[src/rtl/note_tone_gen.sv]
// Square-wave tone generator: one-word note buffer feeding a two-stage
// (note x octave) down-counter whose combined wrap toggles the speaker.
module note_tone_gen (
   input  logic       clk,
   input  logic       reset,
   input  logic       in_valid,
   output logic       in_ready,
   input  logic [2:0] in_octave,
   input  logic [3:0] in_note,
   output logic       speaker,
   output logic       playing
);

   typedef enum logic {IDLE, PLAY} state_t;

   state_t     state_reg, state_next;
   logic       pend_valid_reg, pend_valid_next;
   logic       pend_rest_reg, pend_rest_next;
   logic [8:0] pend_div_reg, pend_div_next;
   logic [7:0] pend_oct_reg, pend_oct_next;
   logic [8:0] div_reg, div_next;
   logic [7:0] oct_reload_reg, oct_reload_next;
   logic [8:0] note_cnt_reg, note_cnt_next;
   logic [7:0] oct_cnt_reg, oct_cnt_next;
   logic       speaker_reg, speaker_next;

   logic       accept;
   logic [2:0] oct_clamped;
   logic [8:0] in_div;
   logic [7:0] in_oct_reload;

   // Semitone reload values; each stage counts reload+1 cycles per wrap.
   function automatic logic [8:0] note_div(input logic [3:0] n);
      case (n)
         4'd0:    note_div = 9'd511;
         4'd1:    note_div = 9'd482;
         4'd2:    note_div = 9'd455;
         4'd3:    note_div = 9'd430;
         4'd4:    note_div = 9'd405;
         4'd5:    note_div = 9'd383;
         4'd6:    note_div = 9'd361;
         4'd7:    note_div = 9'd341;
         4'd8:    note_div = 9'd322;
         4'd9:    note_div = 9'd303;
         4'd10:   note_div = 9'd286;
         4'd11:   note_div = 9'd270;
         default: note_div = 9'd0;
      endcase
   endfunction

   assign accept        = in_valid && !pend_valid_reg;
   assign oct_clamped   = (in_octave > 3'd5) ? 3'd5 : in_octave;
   assign in_div        = note_div(in_note);
   assign in_oct_reload = 8'hFF >> oct_clamped;

   assign in_ready = !pend_valid_reg;
   assign playing  = (state_reg == PLAY);
   assign speaker  = speaker_reg;

   always_ff @(posedge clk or posedge reset) begin
      if (reset) begin
         state_reg      <= IDLE;
         pend_valid_reg <= 1'b0;
         pend_rest_reg  <= 1'b0;
         pend_div_reg   <= '0;
         pend_oct_reg   <= '0;
         div_reg        <= '0;
         oct_reload_reg <= '0;
         note_cnt_reg   <= '0;
         oct_cnt_reg    <= '0;
         speaker_reg    <= 1'b0;
      end else begin
         state_reg      <= state_next;
         pend_valid_reg <= pend_valid_next;
         pend_rest_reg  <= pend_rest_next;
         pend_div_reg   <= pend_div_next;
         pend_oct_reg   <= pend_oct_next;
         div_reg        <= div_next;
         oct_reload_reg <= oct_reload_next;
         note_cnt_reg   <= note_cnt_next;
         oct_cnt_reg    <= oct_cnt_next;
         speaker_reg    <= speaker_next;
      end
   end

   always_comb begin
      state_next      = state_reg;
      pend_valid_next = pend_valid_reg;
      pend_rest_next  = pend_rest_reg;
      pend_div_next   = pend_div_reg;
      pend_oct_next   = pend_oct_reg;
      div_next        = div_reg;
      oct_reload_next = oct_reload_reg;
      note_cnt_next   = note_cnt_reg;
      oct_cnt_next    = oct_cnt_reg;
      speaker_next    = speaker_reg;

      case (state_reg)
         IDLE: begin
            if (pend_valid_reg) begin
               pend_valid_next = 1'b0;
               if (!pend_rest_reg) begin
                  state_next      = PLAY;
                  div_next        = pend_div_reg;
                  oct_reload_next = pend_oct_reg;
                  note_cnt_next   = pend_div_reg;
                  oct_cnt_next    = pend_oct_reg;
                  speaker_next    = 1'b0;
               end
            end
         end
         PLAY: begin
            if (note_cnt_reg != 9'd0) begin
               note_cnt_next = note_cnt_reg - 9'd1;
            end else if (oct_cnt_reg != 8'd0) begin
               note_cnt_next = div_reg;
               oct_cnt_next  = oct_cnt_reg - 8'd1;
            end else if (pend_valid_reg && pend_rest_reg) begin
               // Toggle event with a rest waiting: fall silent.
               pend_valid_next = 1'b0;
               state_next      = IDLE;
               speaker_next    = 1'b0;
            end else if (pend_valid_reg) begin
               // Toggle event with a new note waiting: switch on the edge.
               pend_valid_next = 1'b0;
               speaker_next    = !speaker_reg;
               div_next        = pend_div_reg;
               oct_reload_next = pend_oct_reg;
               note_cnt_next   = pend_div_reg;
               oct_cnt_next    = pend_oct_reg;
            end else begin
               speaker_next  = !speaker_reg;
               note_cnt_next = div_reg;
               oct_cnt_next  = oct_reload_reg;
            end
         end
         default: state_next = IDLE;
      endcase

      // Only possible while the buffer is empty, so never collides with a clear.
      if (accept) begin
         pend_valid_next = 1'b1;
         pend_rest_next  = (in_note >= 4'd12);
         pend_div_next   = in_div;
         pend_oct_next   = in_oct_reload;
      end
   end

endmodule

[config.mk]
export PLATFORM = ihp-sg13g2
export DESIGN_NAME = note_tone_gen
export DESIGN_NICKNAME = d
export VERILOG_FILES = /design/src/rtl/note_tone_gen.sv
export SDC_FILE = /design/constraint.sdc
export NUM_CORES = 1
export LEC_CHECK = 0
export ABC_AREA = 1
export BUFFER_PORTS_ARGS = -buffer_cell sg13g2_buf_2
export CORE_UTILIZATION = 30
export DETAILED_ROUTE_END_ITERATION = 7
export GPL_ROUTABILITY_DRIVEN = 1
export GPL_TIMING_DRIVEN = 0
export PLACE_DENSITY = 0.48
export SLEW_MARGIN = 20
export SYNTH_ARGS = -nofsm -noshare
export SYNTH_HDL_FRONTEND = slang
export SYNTH_SLANG_ARGS = --single-unit
[constraint.sdc]
create_clock -name clk -period 1.5 [get_ports clk]
set_input_delay 0.225 -clock clk [delete_from_list [all_inputs] [get_ports clk]]
set_output_delay 0.225 -clock clk [all_outputs]
set_load 0.01 [all_outputs]
==> results_dict.tcl, run 1 <==
set metrics [dict create \
    status "completed" \
    yosysTopAreaCellShare 0.4487 \
    rsz0062_at_grt "yes" \
    die_h_um 173.9 \
    endpoint "oct_reload_reg[3]" \
    syn_inst 431 \
    synth_top_cell_by_area "dfrbpq_1" \
    cts_tree "done" \
    seqPwrFrac 0.694 \
    setup_violations 0 \
    rows 36 \
    post-route-period-util 0.9487 \
    crit_required_ps 1620 \
    grt_pass1_wl_mm 19.53 \
    start_kind "register" \
    crit_path_end_kind "register" \
    vias 3066 \
    antenna_found_initial 0 \
    taps 0 \
    cts_buffer_depth 2 \
    yosys-top-cells-area "dfrbpq_1 45%, nand2_1 11%, a21oi_1 6.7%, o21ai_1 6.4%, nor2_1 6.0%" \
    synth_flop_cell "dfrbpq_1" \
    multiInputGateArea_um2 2727 \
    hpwl_mm 9.021 \
    slew_violations 0 \
    port_buffers 12 \
    postCtsHoldBufs 0 \
    clk_latency_ps 240 \
    ys_top_cells_by_count "84 x nand2_1, 53 x dfrbpq_1, 49 x inv_1" \
    place_congestion 0.4796 \
    synth_nets 441 \
    reg2reg_depth 12 \
    finalCriticalPeriod_ps 1423 \
    fin_nets 534 \
    total_power_mw 2.901 \
    floorplan.initialDensity 0.3076 \
    viasPerCell 5.840 \
    grt_pass1_vias 3159 \
    fillCellCount 1257 \
    crit_arrival_ps 1540 \
    worstPathMaxFanout 8 \
    path_class "register to register" \
    dieArea_um2 30230 \
    crit_start "note_cnt_reg[0]" \
    grt_max_degree 9 \
    drt_wl_total_mm 12.31 \
    drt_iter0_drc 112 \
    finClkSkew_ps 6.709 \
    yosysUniqueCellTypes 28 \
    power_density_nw_per_um2 423.3 \
    comb_power_share 0.112 \
    clock-sinks 53 \
    static-leakage-power_nw 777.1 \
    seqCellArea_um2 2604 \
    ctsRootBufferMaster "buf_4" \
    swShare 0.1982 \
    max-vdd-ir-drop_mv 7.716 \
    routedWlPerCell_um 23.44 \
    synth_area_per_cell_um2 13.42 \
    yosys_warnings 1 \
    utilization 0.3644 \
    cap_violations 0 \
    intPower_mw 2.326 \
    drv_fanout 0 \
    synth-seq-cells 53 \
    cts_made_buffers 9 \
    synth-seq-area-share 0.4487 \
    clkPwrFrac 0.194 \
    max_slew_margin 0.8967 \
    coreArea_um2 18810 \
    r2r_end "oct_reload_reg[3]" \
    synth.most_common_cell "nand2_1" \
    wl_metal3_mm 5.755 \
    drc 0 \
    die_width_um 173.9 \
    routed-wl-metal4_um 194 \
    antenna_cells 0 \
    firstDrtPassIters 4 \
    switchingPower_mw 0.5750 \
    fmax_mhz 702.7 \
    tightest_slew_ps 258.9 \
    track_usage 0.05631 \
    hold_viol 0 \
    drive_gt1_frac 0.1695 \
    syn2layout_area_growth_pct 18.47 \
    r2r_start "note_cnt_reg[0]" \
    detail-route-antenna-nets 0 \
    cts.reportedPaths.clkPinSlew_ps 50 \
    regToRegSetupSlack_ps 80 \
    netlist_area_um2 5786 \
    hp-class "input pin to register" \
    htree_num_levels 3 \
    grt-ovfl-total 0 \
    wl_metal2_mm 6.356 \
    pin_count 13 \
]
[metal layers]
metal | global-route usage | share of wire
Metal5 | 0 | 0
Metal4 | 0.001637 | 0.016
Metal3 | 0.09281 | 0.47
Metal2 | 0.1356 | 0.52
[layout by cell type (no fill, tap or decap)]
cell type,instances
nand4_1,2
dfrbpq_2,4
inv_2,4
and2_1,1
xor2_1,2
nand3b_1,3
a21oi_2,1
nor3_1,2
mux2_1,1
buf_4,16
nor3_2,3
nor2b_1,6
nand2_2,11
inv_1,50
buf_16,3
dfrbpq_1,49
xnor2_1,5
nor2_1,46
buf_2,21
nor2_2,14
nand3_1,32
o21ai_1,41
a22oi_1,4
a21o_1,2
buf_8,10
nor2b_2,2
nand2b_1,6
a21oi_1,43
buf_1,59
nand2_1,82
[kinds of logic (layout without fill, tap and decap cells)]
logic type | after synthesis | in the layout | share of synthesized area
buffers and inverters | 69 | 163 | 0.08373
and+or+nand+nor | 210 | 210 | 0.3007
muxes | 1 | 1 | 0.003136
DFF | 53 | 53 | 0.4487
AOI/OAI and AO/OA | 91 | 91 | 0.1461
xor gates and xnor gates | 7 | 7 | 0.01756
[power by group through the flow]
stage / logic (mW) / clock network, mW / registers, mW
after detailed placement: 0.324 / 0 / 2.04
final: 0.324 / 0.563 / 2.01
after global placement: 0.309 / 0 / 2.04
after floorplan: 0.232 / 0 / 2.03
after CTS: 0.325 / 0.581 / 2.01
after global routing: 0.373 / 0.639 / 2.02
[worst min-delay path by stage]
stage                       from                end  slack (ps)  cells after the start
3_3_place_gp   oct_reload_reg[0]  oct_reload_reg[0]         280                      2
3_5_place_dp     pend_div_reg[7]    pend_div_reg[7]         280                      2
2_1_floorplan    pend_oct_reg[2]    pend_oct_reg[2]         270                      2
4_1_cts             in_octave[0]    pend_oct_reg[7]         120                      2
5_1_grt             in_octave[0]    pend_oct_reg[7]         100                      2
6_report            in_octave[0]    pend_oct_reg[7]         130                      2
[worst max-delay path, stage by stage, from the launching register on]
cell and delay, ps:
dfrbpq_2 200, nor2_2 90, nand3_1 130, nor3_2 110, nand4_1 160, buf_1 110, nand2_2 50, nand3_1 90
buf_4 100, buf_2 100, buf_8 90, nand2_1 40, o21ai_1 50
[what timing repair did]
| action | in CTS | in global routing |
|---|---|---|
| resized for setup | 28 | 25 |
| setup buffers | 34 | 17 |
| pin swaps | 13 | 24 |
| setup endpoints to repair | 36 | 35 |
[metrics by stage]
stage          setup slack, ps  std cells  cell area (um^2)  hold WS [ps]  TNS, ps
5_1_grt                 -42.36        525              6855         97.95   -584.4
3_3_place_gp            -387.0        443              5895         278.8   -20550
4_1_cts                -0.1675        514              6583         120.9  -0.1675
3_5_place_dp            -471.2        471              6098         283.3    -9903
2_1_floorplan            139.2        431              5786         266.1        0
6_report                 76.91        525              6855         132.2        0
[area by class of cell]
cell class              instances  area share
clock inverters                 3    0.002382
flip-flops and latches         53      0.3798
multi-input cells             309      0.3978
inverters                      51     0.04156
plain buffers                  18     0.03203
clock buffers                   9     0.01906
repair buffers                 82      0.1273
No activity file was read; power rests on OpenSTA's default activity.
==> inputs of run 2 (changes only) <==
- CORE_ASPECT_RATIO: unset -> 0.5
==> run 2 against run 1 <==
  * Flip-flop and latch count stayed put
  * Non-clock buffer count stayed put
  * Highest routed layer is now Metal5
  * Critical path type unchanged
  * Clock-buffer cell count stayed put
  * Setup slack worse by 13 ps
  * Core utilization is 1.4 points higher
  * Die area is 2.0% higher
  * Sequential power hardly changed
  * First-iteration DRC count is 0.89% higher
==> results_dict.tcl, run 2 (synthesis results as in run 1) <==
set metrics [dict create \
    status "completed" \
    firstDrtPassIters 4 \
    coreArea_um2 18510 \
    viasPerCell 5.790 \
    clkPwrFrac 0.254 \
    max-vdd-ir-drop_mv 6.328 \
    cts_tree "done" \
    antenna_found_initial 0 \
    hold-path-cell-count 2 \
    dieArea_um2 30820 \
    drc 0 \
    hpwl_mm 9.061 \
    routedWlPerCell_um 23.54 \
    post-route-period-util 0.9573 \
    finalNonFillerCells 525 \
    grt-ovfl-total 0 \
    final_common_cell "nand2_1" \
    swShare 0.1903 \
    hold_viol 0 \
    die_width_um 231.4 \
    worstPathMaxFanout 8 \
    grt_pass1_vias 3203 \
    ctsRootBufferMaster "buf_8" \
    die_h_um 133.2 \
    detail-route-antenna-nets 0 \
    vias 3040 \
    drv_fanout 0 \
    rows 25 \
    crit_required_ps 1560 \
    setup_violations 0 \
    power_density_nw_per_um2 450.6 \
    drt_wl_total_mm 12.36 \
    r2r_end "note_cnt_reg[0]" \
    clock-sinks 53 \
    r2r_start "oct_cnt_reg[1]" \
    syn2layout_area_growth_pct 21.01 \
    fin_nets 534 \
    hp-class "input pin to register" \
    tightest_slew_ps 259.3 \
    drive_gt1_frac 0.1829 \
    floorplan.initialDensity 0.3126 \
    placed_area_um2 6098 \
    place_congestion 0.4434 \
    grt_max_degree 9 \
    worstHoldStart "in_octave[0]" \
    pin_count 13 \
    reg2reg_depth 14 \
    rsz0062_at_grt "yes" \
    final_cell_mix "77 x nand2_1, 60 x buf_1, 49 x inv_1, 49 x dfrbpq_1, 44 x nor2_1" \
    comb_power_share 0.105 \
    intPower_mw 2.554 \
    clk_latency_ps 180 \
    finClkSkew_ps 3.223 \
    cts_made_buffers 9 \
    postCtsHoldBufs 0 \
    grt_pass1_wl_mm 19.52 \
    antenna_cells 0 \
    path_class "register to register" \
    drt_iter0_drc 113 \
    max_slew_margin 0.8966 \
    slew_violations 0 \
    fin_area_um2 7002 \
    switchingPower_mw 0.6005 \
    crit_arrival_ps 1500 \
    regToRegSetupSlack_ps 60 \
    cap_violations 0 \
    fmax_mhz 696.4 \
    seqPwrFrac 0.641 \
    taps 0 \
    track_usage 0.05505 \
    tns_ps 0 \
    crit_path_end_kind "register" \
    hold_end "pend_oct_reg[7]" \
    htree_num_levels 3 \
    start_kind "register" \
    static-leakage-power_nw 756.2 \
    place_inst 471 \
    cts_buffer_depth 2 \
    finalCriticalPeriod_ps 1436 \
    cts.reportedPaths.clkPinSlew_ps 30 \
    port_buffers 12 \
    total_power_mw 3.155 \
]
run 2: cell count changes in the layout (fill, tap and decap cells not counted):
cell	before	now
nor2_1	46	44
nor2_2	14	16
buf_1	59	60
buf_8	10	20
inv_2	4	5
nand2_2	11	16
buf_2	21	20
buf_4	16	5
nand2_1	82	77
buf_16	3	4
inv_1	50	49
run 2: critical path: stages (launching register included):
cell,delay [ps]
dfrbpq_2,190
nor2_2,60
nand3_1,90
buf_1,100
nor3_2,100
nand3_1,100
buf_4,110
a21oi_2,90
buf_8,110
nand2_2,80
buf_8,100
buf_16,80
nand2_2,30
nor2_2,40
nor2_2,40
run 2: how the worst max path moves through the flow:
stage,startpoint,to,slack (ps),depth (start not counted)
floorplan,reset,div_reg[0],140,1
CTS,oct_cnt_reg[1],note_cnt_reg[0],-4,15
global placement,reset,note_cnt_reg[4],-360,2
detailed placement,note_cnt_reg[0],note_cnt_reg[0],-560,13
finish,oct_cnt_reg[1],note_cnt_reg[0],60,14
global route,note_cnt_reg[0],note_cnt_reg[0],-40,13
run 2: cell type report:
type / instances / area [um^2]
fillers: 1214 / 11510
multi-input cells: 309 / 2752
flip-flops and latches: 53 / 2604
repair buffers: 83 / 918.1
inverters: 51 / 286.7
clock buffers: 9 / 212.3
plain buffers: 17 / 212.3
clock inverters: 3 / 16.33
run 2: power groups by stage:
stage / clock [mW] / sequential [mW] / combinational (mW)
3_5_place_dp: 0 / 2.04 / 0.330
2_1_floorplan: 0 / 2.03 / 0.232
4_1_cts: 0.821 / 2.02 / 0.333
3_3_place_gp: 0 / 2.04 / 0.318
5_1_grt: 0.874 / 2.03 / 0.375
6_report: 0.802 / 2.02 / 0.332
run 2: stage by stage:
step,hold slack (ps),util,setup WS [ps]
global route,175.4,0.3783,-42.33
floorplan,266.1,-,139.2
CTS,175.4,0.3695,-3.714
finish,192.2,0.3783,64.03
detailed placement,282.6,0.3295,-559.5
global placement,278.3,0.3185,-355.5
run 2: per-layer routing:
layer,track usage,routed length (um),share of wire,vias to the layer above
Metal1,-,-,-,1618
Metal3,0.09920,5976,0.48,44
Metal4,0,187,0.015,2
Metal5,0,21,0.0017,-
Metal2,0.1235,6175,0.50,1376
run 2: what timing repair did:
action                                  in CTS  in global routing
resized for setup                           37                 26
endpoints found under the setup margin      37                 37
setup buffers                               40                 10
pin swaps                                   20                 27
==> inputs of run 3 (changes only) <==
- PLACE_DENSITY: 0.48 -> 0.5
- clock period: 1.5 -> 1.22 ns (I/O delays scaled with it)
==> run 3 against run 2 <==
  * The run now ends with setup timing unresolved
  * Largest power group unchanged
  * Largest cell class unchanged
  * Clock skew increased by 2.2 ps
  * Setup slack got worse by 340 ps
  * Wire length rose by 3.8%
==> results_dict.tcl, run 3 (synthesis results as in run 1) <==
set metrics [dict create \
    status "finished, violations left" \
    violations "setup timing" \
    crit_required_ps 1280 \
    power_density_nw_per_um2 544.9 \
    cts_buffer_depth 2 \
    hold_viol 0 \
    rows 25 \
    drive_gt1_frac 0.2011 \
    crit_path_end_kind "register" \
    final_common_cell "nand2_1" \
    grt_max_degree 9 \
    drt_wl_total_mm 12.83 \
    floorplan.initialDensity 0.3126 \
    fin_nets 532 \
    rsz0062_at_grt "yes" \
    hpwl_mm 9.213 \
    intPower_mw 3.179 \
    routedWlPerCell_um 24.35 \
    worstPathMaxFanout 5 \
    grt_pass1_wl_mm 20.03 \
    final_cell_mix "79 x nand2_1, 57 x buf_1, 49 x dfrbpq_1" \
    setup_slack_ps -271.6 \
    die_width_um 231.4 \
    finalNonFillerCells 527 \
    postCtsHoldBufs 0 \
    cts.reportedPaths.clkPinSlew_ps 30 \
    place_congestion 0.4434 \
    dieArea_um2 30820 \
    seqPwrFrac 0.630 \
    ctsRootBufferMaster "buf_8" \
    grt-ovfl-total 0 \
    fin_area_um2 7247 \
    max_slew_margin 0.8908 \
    pin_count 13 \
    tns_ps -8984 \
    drv_fanout 0 \
    r2r_start "oct_cnt_reg[1]" \
    placed_area_um2 6165 \
    finalCriticalPeriod_ps 1492 \
    tightest_slew_ps 273.9 \
    taps 0 \
    cap_violations 0 \
    syn2layout_area_growth_pct 25.24 \
    detail-route-antenna-nets 0 \
    clock-sinks 53 \
    clkPwrFrac 0.265 \
    coreArea_um2 18510 \
    viasPerCell 5.740 \
    place_inst 471 \
    swShare 0.1947 \
    post-route-period-util 1.223 \
    comb_power_share 0.106 \
    die_h_um 133.2 \
    setup_violations 37 \
    finClkSkew_ps 5.453 \
    hp-class "input pin to register" \
    antenna_found_initial 0 \
    track_usage 0.05716 \
    grt_pass1_vias 3151 \
    max-vdd-ir-drop_mv 6.028 \
    firstDrtPassIters 4 \
    crit_start "oct_cnt_reg[1]" \
    vias 3025 \
    path_class "register to register" \
    port_buffers 12 \
    slew_violations 0 \
    htree_num_levels 3 \
    fmax_mhz 670.4 \
    start_kind "register" \
    drc 0 \
    static-leakage-power_nw 745.6 \
    cts_tree "done" \
    antenna_cells 0 \
    crit_arrival_ps 1550 \
    clk_latency_ps 180 \
    drt_iter0_drc 142 \
    cts_made_buffers 9 \
    worstHoldStart "in_octave[0]" \
    switchingPower_mw 0.7687 \
]
[run 3: worst paths after layout]
check                                         end  slack, ps  cells after the start
worst min register to register  oct_reload_reg[2]        290                      2
worst max-delay path               oct_cnt_reg[2]       -270                     13
min in group asynchronous           pend_rest_reg        390                      3
worst min-delay path              pend_oct_reg[7]        150                      2
max in group asynchronous       oct_reload_reg[1]        250                      5
worst max register to register     oct_cnt_reg[2]       -270                     13
[run 3: area by class of cell]
cell class,count,area (um^2)
buffer,17,235.9
multi-input combinational,309,2776
timing repair buffer,81,1072
clock inverter,3,16.33
inverter,51,301.2
fill,1205,11260
clock buffer,13,241.3
sequential,53,2604
[run 3: per-layer routing]
layer   vias up  GRT usage  wire length (um)
Metal5        -          0                20
Metal4        2          0               200
Metal3       32    0.09975              6149
Metal2     1363     0.1326              6463
Metal1     1628          -                 -
[run 3: power by group through the flow]
stage               Sequential [mW]  Clock (mW)  Combinational [mW]
CTS                            2.49        1.08               0.413
finish                         2.49        1.04               0.417
floorplan                      2.49           0               0.285
global route                   2.50        1.14               0.474
detailed placement             2.51           0               0.410
global placement               2.51           0               0.392
[run 3: metrics by stage]
stage | total power, mW | hold WS, ps | utilization | setup slack (ps)
2_1_floorplan | 2.779 | 264.5 | - | -74.43
3_5_place_dp | 2.917 | 283.6 | 0.3331 | -859.5
5_1_grt | 4.109 | 136.1 | 0.3916 | -396.1
4_1_cts | 3.977 | 137.7 | 0.3832 | -262.2
6_report | 3.949 | 152.3 | 0.3916 | -271.6
3_3_place_gp | 2.901 | 278.7 | 0.3222 | -420.6
[run 3: worst max-delay path, cell delays in order, from the launching register on]
cell and delay [ps]:
dfrbpq_2 190, nor2_2 70, nand3_1 100, buf_2 110
nor3_2 100, nand3_1 110, buf_4 110, buf_16 70
a21oi_2 120, buf_8 120, nor2_2 50, buf_2 110
nor2_1 80, a21oi_2 40
[run 3: timing repair]
| action | 4_1_cts | 5_1_grt |
|---|---|---|
| setup buffers | 39 | 7 |
| gates resized for setup | 54 | 16 |
| endpoints found under the hold margin | 0 | 0 |
| pin swaps | 18 | 10 |
| endpoints found under the setup margin | 38 | 38 |
